[config.mk]
export PLATFORM = ihp-sg13g2
export DESIGN_NAME = rgb_pixel_arbiter
export DESIGN_NICKNAME = d
export VERILOG_FILES = /design/src/rtl/rgb_pixel_arbiter.sv
export SDC_FILE = /design/constraint.sdc
export NUM_CORES = 1
export LEC_CHECK = 0
export BUFFER_PORTS_ARGS = -buffer_cell sg13g2_buf_4
export CAP_MARGIN = 20
export CORE_MARGIN = 20
export CORE_UTILIZATION = 46
export CTS_CLUSTER_SIZE = 8
export DETAILED_ROUTE_END_ITERATION = 6
export MAX_ROUTING_LAYER = Metal4
export PLACE_DENSITY = 0.76
export SETUP_SLACK_MARGIN = 0.2
export SKIP_LAST_GASP = 1
export SLEW_MARGIN = 20
export SYNTH_ARGS = -nofsm -noshare
export SYNTH_HDL_FRONTEND = slang
export SYNTH_SLANG_ARGS = --single-unit
[constraint.sdc]
create_clock -name clk_i -period 1.25 [get_ports clk_i]
set_input_delay 0.1875 -clock clk_i [delete_from_list [all_inputs] [get_ports clk_i]]
set_output_delay 0.1875 -clock clk_i [all_outputs]
set_load 0.05 [all_outputs]
[src/rtl/rgb_pixel_arbiter.sv]
// Two-source RGB pixel arbiter with a registered output stage.
// Round-robin between two valid/ready sources. The current owner keeps the
// output for up to MAX_BURST consecutive beats while the other side waits,
// then yields. The output register advances only when it is empty or
// being drained by the downstream consumer.
module rgb_pixel_arbiter #(
    parameter int MAX_BURST = 4
) (
    input  logic       clk_i,
    input  logic       reset_i,
    input  logic [7:0] in0_r_i,
    input  logic [7:0] in0_g_i,
    input  logic [7:0] in0_b_i,
    input  logic       in0_valid_i,
    output logic       in0_ready_o,
    input  logic [7:0] in1_r_i,
    input  logic [7:0] in1_g_i,
    input  logic [7:0] in1_b_i,
    input  logic       in1_valid_i,
    output logic       in1_ready_o,
    output logic [7:0] out_r_o,
    output logic [7:0] out_g_o,
    output logic [7:0] out_b_o,
    output logic       out_valid_o,
    input  logic       out_ready_i,
    output logic       out_src_o
);

    typedef struct packed {
        logic [7:0] r;
        logic [7:0] g;
        logic [7:0] b;
    } pix_t;

    localparam int CW = $clog2(MAX_BURST + 1);
    localparam logic [CW-1:0] CNT_MAX = CW'(MAX_BURST);
    localparam logic [CW-1:0] CNT_ONE = CW'(1);

    localparam logic [1:0] S_IDLE = 2'd0;
    localparam logic [1:0] S_OWN0 = 2'd1;
    localparam logic [1:0] S_OWN1 = 2'd2;

    logic [1:0]    fsm_q, fsm_d;
    logic [CW-1:0] cnt_q, cnt_d;
    logic          last_q, last_d;
    logic          out_valid_q, out_valid_d;
    pix_t          pix_q, pix_d;
    logic          src_q, src_d;

    pix_t pix0, pix1;
    logic can_load;
    logic burst_done;
    logic grant;
    logic xfer0, xfer1, xfer;
    logic [1:0] own_of_src;

    assign pix0 = '{r: in0_r_i, g: in0_g_i, b: in0_b_i};
    assign pix1 = '{r: in1_r_i, g: in1_g_i, b: in1_b_i};

    // Output slot is free when empty or being consumed this cycle.
    assign can_load   = !out_valid_q || out_ready_i;
    assign burst_done = (cnt_q == CNT_MAX);

    // Grant selection: owner keeps the slot until its burst is spent and
    // the other side is waiting; an idle arbiter favours the source that
    // did not win last.
    always_comb begin
        grant = !last_q;
        case (fsm_q)
            S_IDLE: begin
                if (in0_valid_i && in1_valid_i) grant = !last_q;
                else if (in0_valid_i)           grant = 1'b0;
                else if (in1_valid_i)           grant = 1'b1;
            end
            S_OWN0: begin
                if (in0_valid_i && !(burst_done && in1_valid_i)) grant = 1'b0;
                else if (in1_valid_i)                            grant = 1'b1;
                else                                             grant = 1'b0;
            end
            S_OWN1: begin
                if (in1_valid_i && !(burst_done && in0_valid_i)) grant = 1'b1;
                else if (in0_valid_i)                            grant = 1'b0;
                else                                             grant = 1'b1;
            end
            default: grant = !last_q;
        endcase
    end

    // Readies are held low during reset so no beat is taken in that cycle.
    assign in0_ready_o = !reset_i && can_load && !grant;
    assign in1_ready_o = !reset_i && can_load &&  grant;

    assign xfer0 = in0_valid_i && in0_ready_o;
    assign xfer1 = in1_valid_i && in1_ready_o;
    assign xfer  = xfer0 || xfer1;
    assign own_of_src = xfer1 ? S_OWN1 : S_OWN0;

    // Next-state: load a granted beat, drain to idle, or hold on stall.
    always_comb begin
        fsm_d       = fsm_q;
        cnt_d       = cnt_q;
        last_d      = last_q;
        out_valid_d = out_valid_q;
        pix_d       = pix_q;
        src_d       = src_q;
        if (can_load) begin
            if (xfer) begin
                pix_d       = xfer1 ? pix1 : pix0;
                out_valid_d = 1'b1;
                src_d       = xfer1;
                last_d      = xfer1;
                fsm_d       = own_of_src;
                if (fsm_q == own_of_src)
                    cnt_d = burst_done ? cnt_q : cnt_q + CNT_ONE;
                else
                    cnt_d = CNT_ONE;
            end else begin
                out_valid_d = 1'b0;
                fsm_d       = S_IDLE;
                cnt_d       = '0;
            end
        end
    end

    // State and output register; reset discards any held pixel.
    always_ff @(posedge clk_i) begin
        if (reset_i) begin
            fsm_q       <= S_IDLE;
            cnt_q       <= '0;
            last_q      <= 1'b1;
            out_valid_q <= 1'b0;
            pix_q       <= '0;
            src_q       <= 1'b0;
        end else begin
            fsm_q       <= fsm_d;
            cnt_q       <= cnt_d;
            last_q      <= last_d;
            out_valid_q <= out_valid_d;
            pix_q       <= pix_d;
            src_q       <= src_d;
        end
    end

    assign out_r_o     = pix_q.r;
    assign out_g_o     = pix_q.g;
    assign out_b_o     = pix_q.b;
    assign out_valid_o = out_valid_q;
    assign out_src_o   = src_q;

endmodule

[ihp-sg13g2_excerpts/config.mk]
# Excerpt of ihp-sg13g2/config.mk
# A value set with ?= is a default, which the design's own settings replace.
export DONT_USE_CELLS += \
sg13g2_lgcp_1 \
sg13g2_sighold \
sg13g2_slgcp_1 \
sg13g2_dfrbp_2
export IO_PLACER_V ?= Metal2
export IO_PLACER_H ?= Metal3
export CORE_MARGIN ?= 17.5
export PLACE_DENSITY ?= 0.65
export MIN_ROUTING_LAYER    ?= Metal2
export MAX_ROUTING_LAYER    ?= Metal5
[ihp-sg13g2_excerpts/tech.lef]
# Excerpt of ihp-sg13g2/lef/sg13g2_tech.lef
LAYER Metal1
  TYPE ROUTING ;
  DIRECTION HORIZONTAL ;
  PITCH 0.42 ;
  WIDTH 0.16 ;
END Metal1
LAYER Metal2
  TYPE ROUTING ;
  DIRECTION VERTICAL ;
  PITCH 0.48 ;
  WIDTH 0.20 ;
END Metal2
LAYER Metal3
  TYPE ROUTING ;
  DIRECTION HORIZONTAL ;
  PITCH 0.42 ;
  WIDTH 0.20 ;
END Metal3
LAYER Metal4
  TYPE ROUTING ;
  DIRECTION VERTICAL ;
  PITCH 0.48 ;
  WIDTH 0.20 ;
END Metal4
LAYER Metal5
  TYPE ROUTING ;
  DIRECTION HORIZONTAL ;
  PITCH 0.42 ;
  WIDTH 0.20 ;
END Metal5
# Excerpt of ihp-sg13g2/lef/sg13g2_stdcell.lef
SITE CoreSite
  CLASS CORE ;
  SIZE 0.48 BY 3.78 ;
END CoreSite
[ihp-sg13g2_excerpts/setRC.tcl]
# Excerpt of ihp-sg13g2/setRC.tcl
# kohm/um and pF/um, for estimates until the routed wires are extracted.
set_layer_rc -layer Metal2 -resistance 2.53519E-03 -capacitance 1.69121E-04
set_layer_rc -layer Metal3 -resistance 1.54329E-03 -capacitance 1.82832E-04
set_layer_rc -layer Metal4 -resistance 6.31424E-04 -capacitance 1.66454E-04
set_layer_rc -layer Metal5 -resistance 6.84051E-04 -capacitance 8.57431E-05
set_wire_rc -signal -resistance 2.07259E-03 -capacitance 1.73072E-04
set_wire_rc -clock -resistance 2.48603E-03 -capacitance 1.44812E-04
[ihp-sg13g2_excerpts/cells.lib]
/* Excerpt of the cell library that the flow read, with its values unchanged. Cells: for some kinds
   of gate, the type with the most instances after synthesis of run 1. Some cells of the worst setup
   path after layout of run 1 are included. Some of that path's arcs have their delay table, in
   full. Further tables are examples, with their first few index points only. Other cells,
   attributes and tables are omitted. */
/* ihp-sg13g2/lib/sg13g2_stdcell_typ_1p20V_25C.lib */
library (sg13g2_stdcell_typ_1p20V_25C) {
  delay_model : table_lookup;
  capacitive_load_unit (1,pf);
  leakage_power_unit : "1pW";
  time_unit : "1ns";
  voltage_unit : "1V";
  nom_temperature : 25;
  nom_voltage : 1.2;
  operating_conditions (sg13g2_stdcell_typ_1p20V_25C) {
    process : 1;
    temperature : 25;
    voltage : 1.2;
  }
  lu_table_template (TIMING_DELAY_7x7ds1) {
    variable_1 : input_net_transition;
    variable_2 : total_output_net_capacitance;
  }
  power_lut_template (passive_POWER_7x1ds1) {
    variable_1 : input_transition_time;
  }
  cell (sg13g2_buf_1) {
    area : 7.2576;
    pin (X) {
      direction : "output";
      function : "A";
      timing () {
        related_pin : "A";
        timing_sense : positive_unate;
        timing_type : combinational;
        cell_fall (TIMING_DELAY_7x7ds1) {
          index_1 ("0.0186, 0.0966, 0.174, 0.3294, 0.6408, 1.263, 2.5074");
          index_2 ("0.001, 0.0234, 0.039, 0.0648, 0.108, 0.18, 0.3");
          values ( \
            "0.0526983, 0.107891, 0.142774, 0.200168, 0.296146, 0.455843, 0.722237", \
            "0.0854813, 0.142136, 0.177085, 0.234525, 0.330515, 0.491617, 0.756459", \
            "0.105421, 0.163464, 0.198522, 0.256115, 0.352066, 0.511884, 0.778005", \
            "0.132725, 0.194589, 0.229552, 0.287209, 0.383192, 0.54323, 0.809102", \
            "0.16867, 0.237272, 0.27227, 0.32979, 0.425438, 0.585066, 0.851331", \
            "0.212305, 0.292907, 0.329177, 0.387075, 0.482603, 0.641712, 0.908017", \
            "0.262584, 0.362418, 0.402889, 0.463657, 0.559591, 0.719389, 0.985341" \
          );
        }
      }
    }
    pin (A) {
      direction : "input";
      capacitance : 0.00226339;
    }
  }
  cell (sg13g2_dfrbpq_1) {
    area : 48.9888;
    cell_leakage_power : 510.516;
    pin (Q) {
      direction : "output";
      function : "IQ";
    }
    pin (CLK) {
      direction : "input";
      capacitance : 0.00276968;
      internal_power () {
        rise_power (passive_POWER_7x1ds1) {
          index_1 ("0.0186, 0.0966");
          values ( \
            "0.0110468, 0.0106605" \
          );
        }
      }
    }
    pin (D) {
      direction : "input";
      capacitance : 0.00141962;
    }
    pin (RESET_B) {
      direction : "input";
      capacitance : 0.00508666;
    }
    ff (IQ,IQN) {
      clear : "RESET_B'";
      clocked_on : "CLK";
      next_state : "D";
    }
  }
  cell (sg13g2_inv_1) {
    area : 5.4432;
    cell_leakage_power : 63.0032;
    pin (Y) {
      direction : "output";
      function : "!(A)";
    }
    pin (A) {
      direction : "input";
      capacitance : 0.00286745;
    }
  }
  cell (sg13g2_nand2_1) {
    area : 7.2576;
    cell_leakage_power : 81.2456;
    pin (Y) {
      direction : "output";
      function : "!(A*B)";
    }
    pin (A) {
      direction : "input";
      capacitance : 0.00288593;
    }
    pin (B) {
      direction : "input";
      capacitance : 0.00297812;
    }
  }
  cell (sg13g2_nand2b_2) {
    area : 14.5152;
    pin (Y) {
      direction : "output";
      function : "!(!A_N*B)";
      timing () {
        related_pin : "A_N";
        timing_sense : positive_unate;
        timing_type : combinational;
        cell_fall (TIMING_DELAY_7x7ds1) {
          index_1 ("0.0186, 0.0966, 0.174, 0.3294, 0.6408, 1.263, 2.5074");
          index_2 ("0.001, 0.0468, 0.078, 0.1296, 0.216, 0.36, 0.6");
          values ( \
            "0.0842136, 0.188233, 0.254974, 0.364938, 0.548765, 0.855287, 1.36588", \
            "0.122387, 0.226631, 0.293458, 0.40356, 0.587554, 0.894106, 1.40512", \
            "0.148539, 0.254066, 0.320917, 0.431082, 0.615266, 0.92166, 1.43262", \
            "0.18721, 0.295218, 0.362141, 0.472347, 0.656424, 0.963047, 1.47398", \
            "0.240283, 0.354225, 0.421262, 0.53126, 0.715459, 1.02227, 1.53309", \
            "0.305728, 0.43165, 0.497936, 0.608675, 0.79228, 1.09934, 1.60973", \
            "0.386684, 0.53154, 0.601177, 0.71073, 0.894434, 1.20021, 1.71059" \
          );
        }
      }
    }
    pin (A_N) {
      direction : "input";
      capacitance : 0.00219968;
    }
    pin (B) {
      direction : "input";
      capacitance : 0.00561566;
    }
  }
}
**After elaboration in Yosys (flattened, before gate mapping)**

Cells that the tools add are included.
Widths: inputs -> output; s select.

- Register bits: 32
- Input port bits: 53
- Output and inout port bits: 28
- Logic and storage cells: 50

- Multiplexer cells: 15
- Add/sub/neg operators: 1
- Eq/ne operators: 5
- Reductions and logical operators: 21

Operators with widths:

| kind | count |
|---|---|
| $mux 24 | 1 |
| $logic_and 1x1->1 | 10 |
| $mux 3 | 3 |
| $mux 1 | 8 |
| $logic_not 1->1 | 6 |
| $mux 2 | 2 |
| $reduce_and 2->1 | 2 |
| $add 3x1->3 const B | 1 |
| $eq 3x3->1 const B | 1 |
| $ne 3x3->1 const B | 1 |
| $pmux 1 s3 | 1 |
| $eq 2x1->1 const B | 1 |
| $eq 2x2->1 | 1 |
| $eq 2x2->1 const B | 1 |
| $logic_not 2->1 | 1 |
| $logic_or 1x1->1 | 2 |

**Longest topological paths before layout**

Gate-level depths: netlist of run 1.

- Depth after elaboration: 12
- Gate-level depth with buffers: 10
- Depth with buffers taken out: 6

**Least setup slack after synthesis of run 1**

OpenSTA, ideal clock, no wires.

- Kind: register to output
- Start point: reg fsm_q[1]
- End point: out in0_ready_o
- Path slack: -0.121 ns
- Data arrival time: 1.183 ns
- Stages on the path, launching flop included: 9
- Buffers on the path: 3
- Cell sequence: dfrbpq_1 buf_8 nand2b_2 nor4_2 or3_1 or2_1 buf_4 buf_2 nor2b_1

- Longest elaborated chain between the ends: 4
- Elaborated cells on any way between the ends: 6
- Classes of those cells: 2 x eq/ne; 1 x mux; 3 x reduce/logical

Ends and longest elaborated chain:

| element | RTL line | source |
|---|---|---|
| start, declared | 43 | `logic [1:0] fsm_q, fsm_d;` |
| start signal, assigned | 135 | `fsm_q <= fsm_d;` |
| $eq 2x2->1, or another cell as far along | 69 | `case (fsm_q)` |
| $pmux 1 s3 * | 69 |  |
| $logic_not 1->1 * | 90 | `assign in0_ready_o = !reset_i && can_load && !grant;` |
| $logic_and 1x1->1 * | 90 |  |
| end, declared | 15 | `output logic in0_ready_o,` |

Mark *: on every way between the ends. The rest lies on a longest branch, timed or not.

**Worst setup path after layout of run 1**

- Start point: reg cnt_q[0]
- End point: reg pix_q, in the netlist out_b_o[7]

- Longest elaborated chain between the ends: 11
- Elaborated cells on any way between the ends: 18
- Classes of those cells: 1 x eq/ne; 4 x mux; 13 x reduce/logical

Ends and longest elaborated chain:

| element | RTL line | source |
|---|---|---|
| start, declared | 44 | `logic [CW-1:0] cnt_q, cnt_d;` |
| start signal, assigned | 136 | `cnt_q <= cnt_d;` |
| $eq 3x3->1 * | 62 | `assign burst_done = (cnt_q == CNT_MAX);` |
| $logic_and 1x1->1, on equally long branches | 81, 76 |  |
| $logic_not 1->1, on equally long branches | 81, 76 |  |
| $logic_and 1x1->1, on equally long branches | 81, 76 |  |
| $mux 1, on equally long branches | 81, 76 |  |
| $pmux 1 s3 * | 69 |  |
| $logic_not 1->1 | 90 |  |
| $logic_and 1x1->1 | 90 |  |
| $logic_and 1x1->1 | 93 | `assign xfer0 = in0_valid_i && in0_ready_o;` |
| $logic_or 1x1->1 | 95 | `assign xfer = xfer0 \|\| xfer1;` |
| $reduce_and 2->1 (no source line) | -- |  |
| end signal, assigned | 139 | `pix_q <= pix_d;` |
| end, declared | 47 | `pix_t pix_q, pix_d;` |

Marks and branches as above.
A chain may end at the register's enable or synchronous reset.

**Use of the excerpt's cells after synthesis of run 1**

Cells by type:

| cell type | count | total area (sq um) |
|---|---|---|
| nand2_1 | 38 | 275.8 |
| dfrbpq_1 | 32 | 1,567.6 |
| inv_1 | 30 | 163.3 |
| buf_1 | 6 | 43.5 |
| nand2b_2 | 2 | 29.0 |
| other types (26) | 109 | 1,358.1 |
| total | 217 | 3,437.4 |

**Cell delays on the worst setup path of the routed design of run 1**

Extracted parasitics: loads include the wires, and delays are computed at the effective capacitance, not at the whole load.

- Kind: register to register
- Launch clock arrival: 0.2096 ns

Arcs:

| cell type | arc | transitions | wire delay to the input (ns) | input slew (ns) | fanout | load capacitance (pF) | arc delay (ns) |
|---|---|---|---|---|---|---|---|
| dfrbpq_2 | CLK to Q | rise to fall | 0.0000 | 0.0388 | 2 | 0.0077 | 0.1856 |
| nand2b_2 | A_N to Y | fall to fall | 0.0001 | 0.0261 | 3 | 0.0208 | 0.1326 |
| nor2_2 | B to Y | fall to rise | 0.0004 | 0.0760 | 2 | 0.0082 | 0.0711 |
| a221oi_1 | B2 to Y | rise to fall | 0.0001 | 0.0590 | 2 | 0.0102 | 0.1058 |
| buf_1 | A to X | fall to fall | 0.0001 | 0.1108 | 2 | 0.0133 | 0.1203 |
| nor3_2 | B to Y | fall to rise | 0.0002 | 0.0514 | 2 | 0.0179 | 0.1510 |
| buf_2 | A to X | rise to rise | 0.0004 | 0.1440 | 2 | 0.0171 | 0.1336 |
| buf_2 | A to X | rise to rise | 0.0002 | 0.0490 | 4 | 0.0176 | 0.0961 |
| a22oi_1 | A2 to Y | rise to fall | 0.0002 | 0.0467 | 1 | 0.0053 | 0.0781 |
| a221oi_1 | B1 to Y | fall to rise | 0.0000 | 0.0580 | 1 | 0.0051 | 0.1462 |

- Data arrival time: 1.4319 ns
- Required time: 1.3129 ns
- Path slack: -0.1190 ns

==> results of run 1 <==
cell usage in the layout, fill, tap and decap left out, drive strengths merged, types with 2 or more instances in the layout:
cell type,netlist,routed
and2,4,4
dfrbpq,32,32
nor2b,3,3
tiehi,1,32
a21o,2,2
buf,19,156
nor2,3,3
nand2b,3,3
or3,2,2
a21oi,9,9
nand4,2,2
a221oi,25,25
a22oi,24,24
nand2,38,38
or2,2,2
inv,30,30
nor3,6,6
mux2,2,2
o21ai,6,6
per-stage QoR:
stage	instances	hold WS, ns	instance area, µm²	power [W]	setup slack [ns]
global placement	348	0.294	4970	0.00201	-0.0349
finish	385	0.133	5470	0.00262	-0.119
floorplan	248	0.300	3710	0.00179	0.00793
CTS	378	0.133	5360	0.00261	-0.0780
detailed placement	348	0.296	4970	0.00202	-0.0822
global route	385	0.128	5470	0.00272	-0.195
metal layers:
metal   up-vias  track usage, %  part of all wire [%]  wire [µm]
Metal3       94            11.7                    42       3720
Metal1     1100               -                     -          -
Metal5        -               -                     0          0
Metal2      929            20.5                    54       4800
Metal4        0               0                   4.7        423
sequential cells by signal, summed over array words and instances (netlist names):
register     cells
out_b_o          8
out_g_o          8
out_r_o          8
cnt_q            3
fsm_q            2
last_q           1
out_src_o        1
out_valid_o      1
worst max-delay path, delay by kind of cell (launching register included):
kind,cells,cell delay (ns)
buffers and inverters,3,0.35
DFF,1,0.19
AOI/OAI and AO/OA,3,0.34
and+or+nand+nor,3,0.35
layout make-up:
| type | instances | share of cell area (%) |
|---|---|---|
| inverter | 30 | 3.08 |
| sequential | 32 | 28.8 |
| timing repair buffer | 141 | 34.2 |
| clock buffer | 15 | 3.18 |
| multi-input combinational | 135 | 26.5 |
| tie | 32 | 4.24 |
final timing paths:
kind                                   end  cells after the start
worst max-delay path            out_b_o[7]                      9
worst min-delay path              cnt_q[0]                      2
worst max register to register  out_b_o[7]                      9
worst min register to register  out_b_o[2]                      2
timing repair:
action	CTS	global route
endpoints found under the setup margin	32	33
setup buffers	15	7
gates resized for setup	19	12
cloned	0	0
pin swaps	31	7
Yosys cell counts (all sizes together):
master,n
a21o,2
a21oi,9
a221oi,25
a22oi,24
and2,4
and4,1
buf,19
dfrbpq,32
inv,30
mux2,2
nand2,38
nand2b,3
nand3,1
nand3b,1
nand4,2
nor2,3
nor2b,3
nor3,6
nor4,1
o21ai,6
or2,2
or3,2
tiehi,1
kinds of logic (layout without fill, tap and decap cells):
logic type             Yosys count  count (layout)
AOI/OAI and AO/OA               66              66
buffers and inverters           49             186
DFF                             32              32
muxes                            2               2
other                            1              32
and+or+nand+nor                 67              67
where the power goes:
| part | internal (W) | switching [W] |
|---|---|---|
| registers | 0.00147 | 0.0000252 |
| logic | 0.000276 | 0.000284 |
| clock network | 0.000317 | 0.000250 |
| total | 0.00206 | 0.000559 |
==> results by group, run 1 <==
Outcome
  – Status: complete, but fails checks
  – Failing checks: setup timing

Yosys
  – Sequential area share after synthesis: 45.6%
  – Netlist cell types: 31
  – Post-synth top area share: 45.6%
  – Top cells by area, synth: dfrbpq_1, a221oi_1, nand2_1, a22oi_1, inv_1
  – Syn avg cell area: 15.8 µm²
  – Mux contribution to synthesized area: 1.06%
  – Compound-Gate Fraction of Synth Area: 22.8%
  – Seq cells post-synth: 32
  – Largest family of logic cells by synthesized area: compound AO/OA/AOI/OAI gates
  – Synth warn: 1
  – Yosys top cell by area: dfrbpq_1
  – Post-synthesis xor/xnor area fraction: 0%
  – Mapped Area: 3440 µm²
  – Simple-gate share of the synthesized area: 17.4%
  – Gate Count Post-Synth: 217

Power
  – Pwr dens: 479 nW/µm²
  – Leak Pwr: 151 nW
  – VDD IR max: 12.8 mV

Route
  – Drt wl/cell: 23.2 µm
  – Vias per std cell: 5.51
  – Drt total wl: 8940 µm
  – DR iter-0 viols: 97
  – Vias: 2123
  – DR pass1 iterations: 4
  – Routed Antenna Nets: 0
  – # DRC: 0

Floorplanning
  – Row cnt: 22
  – Die Y: 126 µm
  – Well Taps: 0
  – Initial Utilization: 48.1%
  – Core Region: 7150 µm²
  – Die Width: 126 µm
  – Die ar.: 16000 µm²
  – IO Pins: 81

Setup path
  – Worst path max stage delay: 0.19 ns
  – Crit. End Element: register
  – Classification of the worst setup path: register to register
  – Crit path DAT: 1.43 ns
  – CP startpoint kind: register
  – CP required: 1.31 ns
  – R2r startpoint: cnt_q[0]
  – Flop2flop setup slack: -0.12 ns
  – Sequence of cells on the critical path: nand2b_2 -> nor2_2 -> a221oi_1 -> buf_1 -> nor3_2 -> buf_2 -> buf_2 -> a22oi_1 -> a221oi_1
  – CP Launch Point: cnt_q[0]
  – Crit-path max FO: 4
  – Slowest CP cell: dfrbpq_2

Place
  – Port Buffer Count: 80
  – Post-DP HPWL: 7080 µm
  – Routability Congestion: 0.689

Timing
  – FMAX: 730 MHz
  – Period minus WS final: 1.37 ns
  – Final setup TNS: -1.74 ns
  – Fin Clk Skew: 0.00517 ns
  – Setup WS post-layout: -0.119 ns
  – Measured slew at the worst slew-check pin: 0.190 ns
  – Final Hold Fails: 0
  – Period utilisation layout: 110%
  – Rel. slew slack: 92.4%
  – RSZ-0062 raised after global routing: yes
  – Pins Over Slew Limit: 0
  – Setup violations, final: 26
  – Max-fanout violation count: 0

Finish
  – Nets: 434
  – Multi-input combinational cell area: 1450 µm²
  – Layout Area Growth over Synthesis: 59.2%
  – Antenna cell count: 0
  – Register Area: 1580 µm²
  – Final core occ: 76.6%
  – Proportion of layout cells with a drive suffix above 1: 35.1%
  – # fillers: 319

Clock network
  – Post-CTS Hold Buffers: 0
  – CTS Root Cell: buf_4
  – CTS max path bufs: 2
  – Total CTS buffers: 9
  – Clk sink count: 32
  – Clock slew at reported path FFs: 0.04 ns
  – H-tree levels: 3
  – Worst-Skew Late Latency: 0.21 ns
  – CTS tree: done

Worst hold path
  – HP Start: reset_i
  – HP Class: input pin to register

Global routing
  – Global Route Usage Sum: 10.8%
  – Global route overflow: 0
  – Largest net degree at the start of global routing: 9
  – First-pass GRT wire length: 13900 µm
  – Vias in the first global route: 2233
  – Initial antenna violation count: 0

Job
  – Max_cap viols: 0
Power figures use the tool's default switching activity.
==> run 2: changes to the inputs <==
ABC_AREA = 1   (was not set)
CORE_UTILIZATION = 45   (was 46)
==> results by group, run 2 <==
Yosys
  – Yosys top cell by area: dfrbpq_1
  – Synth cell count leaders: nand2b_1, nand2_1, a21oi_1, nand3_1, dfrbpq_1
  – Top cells by area, synth: dfrbpq_1, nand2b_1, nand2_1, a21oi_1, nand3_1
  – Synth Flop Type: dfrbpq_1
  – Syn avg cell area: 13.8 µm²
  – Most used standard cell by instance count after synthesis: nand2b_1
  – Mapped Area: 3290 µm²
  – Sequential area share after synthesis: 47.6%
  – Synth warn: 1
  – Gate Count Post-Synth: 238
  – Netlist cell types: 18
  – Seq cells post-synth: 32
  – Post-synth top area share: 47.6%

Place
  – Worst slack, placed: -0.174 ns
  – Placed cells: 381
  – Routability Congestion: 0.673
  – Post-DP HPWL: 7030 µm
  – Port Buffer Count: 80

Outcome
  – Status: complete, but fails checks
  – Failing checks: setup timing

Timing
  – FMAX: 748 MHz
  – Period minus WS final: 1.34 ns
  – Final Hold Fails: 0
  – Pins Over Slew Limit: 0
  – Measured slew at the worst slew-check pin: 0.170 ns
  – Max-fanout violation count: 0
  – Fin Clk Skew: 0.00536 ns
  – Setup violations, final: 29
  – Rel. slew slack: 93.2%
  – Setup WS post-layout: -0.0871 ns
  – Period utilisation layout: 107%
  – RSZ-0062 raised after global routing: yes

Route
  – Routed Antenna Nets: 0
  – Metal3 WL: 3460 µm
  – DR iter-0 viols: 115
  – Vias per std cell: 4.91
  – Routed length on Metal2: 5110 µm
  – # DRC: 0
  – Vias: 1977
  – Routed wl Metal4: 199 µm
  – DR pass1 iterations: 4
  – Drt total wl: 8780 µm
  – Drt wl/cell: 21.8 µm

Setup path
  – Slowest CP cell: dfrbpq_2
  – Classification of the worst setup path: register to register
  – CP Launch Point: fsm_q[0]
  – R2R depth: 11
  – Crit. End Element: register
  – Sequence of cells on the critical path: buf_2 -> nor2_1 -> nor2_1 -> nand2_2 -> buf_1 -> nand4_1 -> nand2_2 -> nand3_1 -> inv_1 -> nand3b_1 -> a21oi_1
  – Reg-to-reg critical path endpoint: cnt_q[1]
  – CP startpoint kind: register
  – Crit-path max FO: 4
  – Flop2flop setup slack: -0.09 ns
  – Worst path max stage delay: 0.21 ns
  – R2r startpoint: fsm_q[0]
  – Crit path DAT: 1.43 ns
  – CP required: 1.34 ns
  – Critical Path End: cnt_q[1]

Floorplanning
  – Row cnt: 21
  – Core Region: 6740 µm²
  – Well Taps: 0
  – Die ar.: 15800 µm²
  – Die Width: 126 µm
  – Initial Utilization: 48.8%
  – IO Pins: 81
  – Die Y: 126 µm

Global routing
  – First-pass GRT wire length: 13300 µm
  – Global Route Usage Sum: 10.7%
  – Global route overflow: 0
  – Largest net degree at the start of global routing: 9
  – Initial antenna violation count: 0
  – Vias in the first global route: 2019

Clock network
  – CTS tree: done
  – H-tree levels: 3
  – CTS Root Cell: buf_4
  – Worst-Skew Late Latency: 0.22 ns
  – Clk sink count: 32
  – Clock slew at reported path FFs: 0.04 ns
  – Total CTS buffers: 9
  – CTS max path bufs: 2

Power
  – VDD IR max: 3.98 mV
  – Pwr dens: 495 nW/µm²
  – Leak Pwr: 126 nW

Job
  – Max_cap viols: 0

Worst hold path
  – HP Start: in1_g_i[0]
  – HP Class: input pin to register

Finish
  – Nets: 453
  – Final Non-Filler Cells: 403
  – Antenna cell count: 0
  – Layout Area Growth over Synthesis: 68.7%
  – Proportion of layout cells with a drive suffix above 1: 35.7%
  – Most frequent cells in the layout: buf_4, nand2b_1, nand3_1, nand2_1, tiehi
  – Most common cell after layout, fill and taps aside: buf_4
-- run 2: changes by cell type after synthesis, moves of 3 or more --
cell,change
and2_1,-3
a21oi_1,+24
o21ai_1,-5
nor2_1,+5
a22oi_1,-24
inv_1,-15
buf_4,-3
nor3_1,-4
a221oi_1,-25
nand3_1,+32
nand2_1,+5
nand2b_1,+48
-- run 2: cell families (layout without fill, tap and decap cells) --
| kind of cell | after synthesis | after routing | share of synthesized area, % |
|---|---|---|---|
| and+or+nand+nor | 143 | 143 | 37.1 |
| other | 1 | 32 | 0.220 |
| DFF | 32 | 32 | 47.6 |
| buffers and inverters | 28 | 162 | 5.67 |
| AOI/OAI and AO/OA | 34 | 34 | 9.37 |
-- run 2: critical path, delay by kind of cell, from the launching register on --
kind                   cells  cell delay [ns]
AND/OR/NAND/NOR            7             0.69
flip-flops                 1             0.21
AO/OA/AOI/OAI              1             0.10
buffers and inverters      3             0.20
-- run 2: metal layers --
metal   vias up  global-route usage [%]  part of all wire (%)
Metal5        -                       -                     0
Metal4        0                       0                   2.3
Metal3       41                    10.8                    39
Metal2      838                    21.3                    58
Metal1     1098                       -                     -
-- run 2: timing repair --
| action | in CTS | in global routing |
|---|---|---|
| setup endpoints to repair | 33 | 34 |
| setup buffers | 3 | 5 |
| hold buffers | 0 | 0 |
| gates resized for setup | 16 | 31 |
| pin swaps | 9 | 31 |
-- run 2: how the worst min path moves through the flow --
stage / depth (start not counted) / end / slack [ns]
2_1_floorplan: 2 / cnt_q[2] / 0.30
3_3_place_gp: 2 / out_r_o[4] / 0.30
3_5_place_dp: 2 / out_g_o[1] / 0.30
4_1_cts: 4 / out_g_o[0] / 0.21
5_1_grt: 4 / out_g_o[0] / 0.21
6_report: 4 / out_g_o[0] / 0.22
-- run 2: where the power goes --
group / switching, W / internal (W)
clock network: 0.000257 / 0.000308
registers: 0.0000263 / 0.00148
logic: 0.000334 / 0.000347
total: 0.000618 / 0.00213
-- run 2: final cells by class --
cell class                 instances  area (µm²)
inverter                          16         107
tie                               32         232
multi-input combinational        177        1590
timing repair buffer             132        1880
sequential                        32        1570
fill                             275        1190
clock buffer                      14         167
-- run 2: per-stage QoR --
stage	power [W]	setup TNS [ns]	utilization, %	instance area [µm²]	hold WS (ns)
after global placement	0.00211	-2.66	74.5	5020	0.296
after detailed placement	0.00212	-3.90	74.5	5020	0.301
final	0.00275	-1.51	82.4	5560	0.221
after CTS	0.00270	-0.740	78.4	5290	0.213
after global routing	0.00286	-5.51	82.4	5560	0.214
after floorplan	0.00183	0	-	3590	0.299
==> run 3: changes to the inputs <==
CAP_MARGIN = not set   (was 20)
CORE_UTILIZATION = 40   (was 45)
PLACE_DENSITY = 0.68   (was 0.76)
==> results by group, run 3 (synthesized netlist as in run 2, its figures left out) <==
Outcome
  – Status: complete, but fails checks
  – Failing checks: setup timing

Timing
  – Final Hold Fails: 0
  – Rel. slew slack: 92.9%
  – Pins Over Slew Limit: 0
  – Period minus WS final: 1.38 ns
  – Setup violations, final: 30
  – Setup WS post-layout: -0.129 ns
  – Min Hold Slack: 0.105 ns
  – FMAX: 725 MHz
  – Max-fanout violation count: 0
  – Fin Clk Skew: 0.00746 ns
  – Measured slew at the worst slew-check pin: 0.178 ns
  – RSZ-0062 raised after global routing: yes
  – Period utilisation layout: 110%
  – Final setup TNS: -2.83 ns

Setup path
  – Slowest CP cell: dfrbpq_2
  – Sequence of cells on the critical path: nor2_2 -> nand3_1 -> nand2_1 -> nand2_2 -> nand2_2 -> nand2_2 -> nand3_1 -> buf_4 -> nand2_2 -> buf_4 -> inv_4 -> buf_8 -> nand2_1 -> a21oi_2
  – Crit path DAT: 1.47 ns
  – CP startpoint kind: register
  – Crit-path leading delay family: simple AND/OR/NAND/NOR gates
  – Worst path max stage delay: 0.19 ns
  – Classification of the worst setup path: register to register
  – CP Launch Point: cnt_q[0]
  – Crit-path max FO: 7
  – CP bufs+invs: 4
  – CP required: 1.34 ns
  – Crit. End Element: register
  – R2r startpoint: cnt_q[0]
  – Most frequent cell on the critical path: nand2_2

Finish
  – # fillers: 377
  – Layout Area Growth over Synthesis: 68.8%
  – Most common cell after layout, fill and taps aside: buf_4
  – Final instance area: 5560 µm²
  – Final Non-Filler Cells: 410
  – Proportion of layout cells with a drive suffix above 1: 34.4%
  – Nets: 460
  – Most frequent cells in the layout: buf_4, nand2b_1, buf_1
  – Antenna cell count: 0

Route
  – DR iter-0 viols: 91
  – Routed Antenna Nets: 0
  – DR pass1 iterations: 4
  – # DRC: 0
  – Drt wl/cell: 21.1 µm
  – Drt total wl: 8650 µm
  – Vias per std cell: 4.83
  – Vias: 1981

Clock network
  – CTS tree: done
  – Worst-Skew Late Latency: 0.22 ns
  – CTS max path bufs: 2
  – H-tree levels: 3
  – Total CTS buffers: 9
  – Post-CTS Hold Buffers: 0
  – CTS Root Cell: buf_4
  – Clk sink count: 32
  – Clock slew at reported path FFs: 0.04 ns

Place
  – Post-DP HPWL: 6750 µm
  – Worst slack, placed: -0.146 ns
  – Routability Congestion: 0.675
  – Placed Area: 4990 µm²
  – Port Buffer Count: 80
  – Placed cells: 378

Floorplanning
  – Die ar.: 17100 µm²
  – IO Pins: 81
  – Die Width: 131 µm
  – Row cnt: 23
  – Initial Utilization: 42.0%
  – Core Region: 7850 µm²
  – Die Y: 131 µm
  – Well Taps: 0

Power
  – VDD IR max: 20.9 mV
  – Sw Pwr: 0.000611 W
  – Pwr dens: 494 nW/µm²
  – Logic pwr share: 24.9%
  – Switch share: 22.2%
  – Leak Pwr: 191 nW
  – Clk pwr share: 20.4%
  – P_int: 0.00214 W
  – Flop pwr share: 54.7%

Worst hold path
  – HP Class: input pin to register
  – HP Start: reset_i

Global routing
  – Global Route Usage Sum: 9.79%
  – Initial antenna violation count: 0
  – Global route overflow: 0
  – Vias in the first global route: 2064
  – First-pass GRT wire length: 13400 µm
  – Largest net degree at the start of global routing: 9

Job
  – Max_cap viols: 0
run 3: final cells by class:
| type | instances | area, µm² | area share [%] |
|---|---|---|---|
| timing repair buffer | 139 | 1890 | 34.0 |
| multi-input combinational | 177 | 1600 | 28.8 |
| sequential | 32 | 1570 | 28.3 |
| tie | 32 | 232 | 4.18 |
| clock buffer | 14 | 167 | 3.00 |
| inverter | 16 | 94.3 | 1.70 |
run 3: layer usage:
metal	track usage (%)	share of wire [%]	routed length (µm)
Metal2	19.2	59	5070
Metal3	10.1	40	3430
Metal4	0	1.7	143
Metal5	-	0	0
run 3: power by group through the flow:
stage               sequential [W]  combinational [W]  clock, W
CTS                        0.00150           0.000636  0.000576
global route               0.00151           0.000733  0.000622
detailed placement         0.00152           0.000589         0
global placement           0.00152           0.000586         0
floorplan                  0.00162           0.000215         0
finish                     0.00150           0.000684  0.000561
run 3: path summary, 6_finish.rpt:
kind	end	slack, ns	cells after the start
setup / recovery	out_g_o[5]	-0.13	14
hold reg to reg	out_b_o[5]	0.30	2
setup reg to reg	out_g_o[5]	-0.13	14
hold / removal	fsm_q[1]	0.10	2
run 3: per-stage QoR:
step,power [W],utilization (%)
floorplan,0.00183,-
global route,0.00286,70.9
CTS,0.00272,68.7
global placement,0.00210,63.6
finish,0.00275,70.9
detailed placement,0.00211,63.6
run 3: worst register-to-register path, stage by stage, from the launching register on:
cell,delay (ns)
dfrbpq_2,0.19
nor2_2,0.09
nand3_1,0.10
nand2_1,0.05
nand2_2,0.05
nand2_2,0.04
nand2_2,0.05
nand3_1,0.05
buf_4,0.11
nand2_2,0.11
buf_4,0.11
inv_4,0.05
buf_8,0.08
nand2_1,0.07
a21oi_2,0.09
run 3: timing repair:
item / in CTS / in global routing
cloned: 0 / 0
resized for setup: 26 / 17
pin swaps: 22 / 20
setup buffers: 13 / 5
endpoints found under the setup margin: 33 / 34
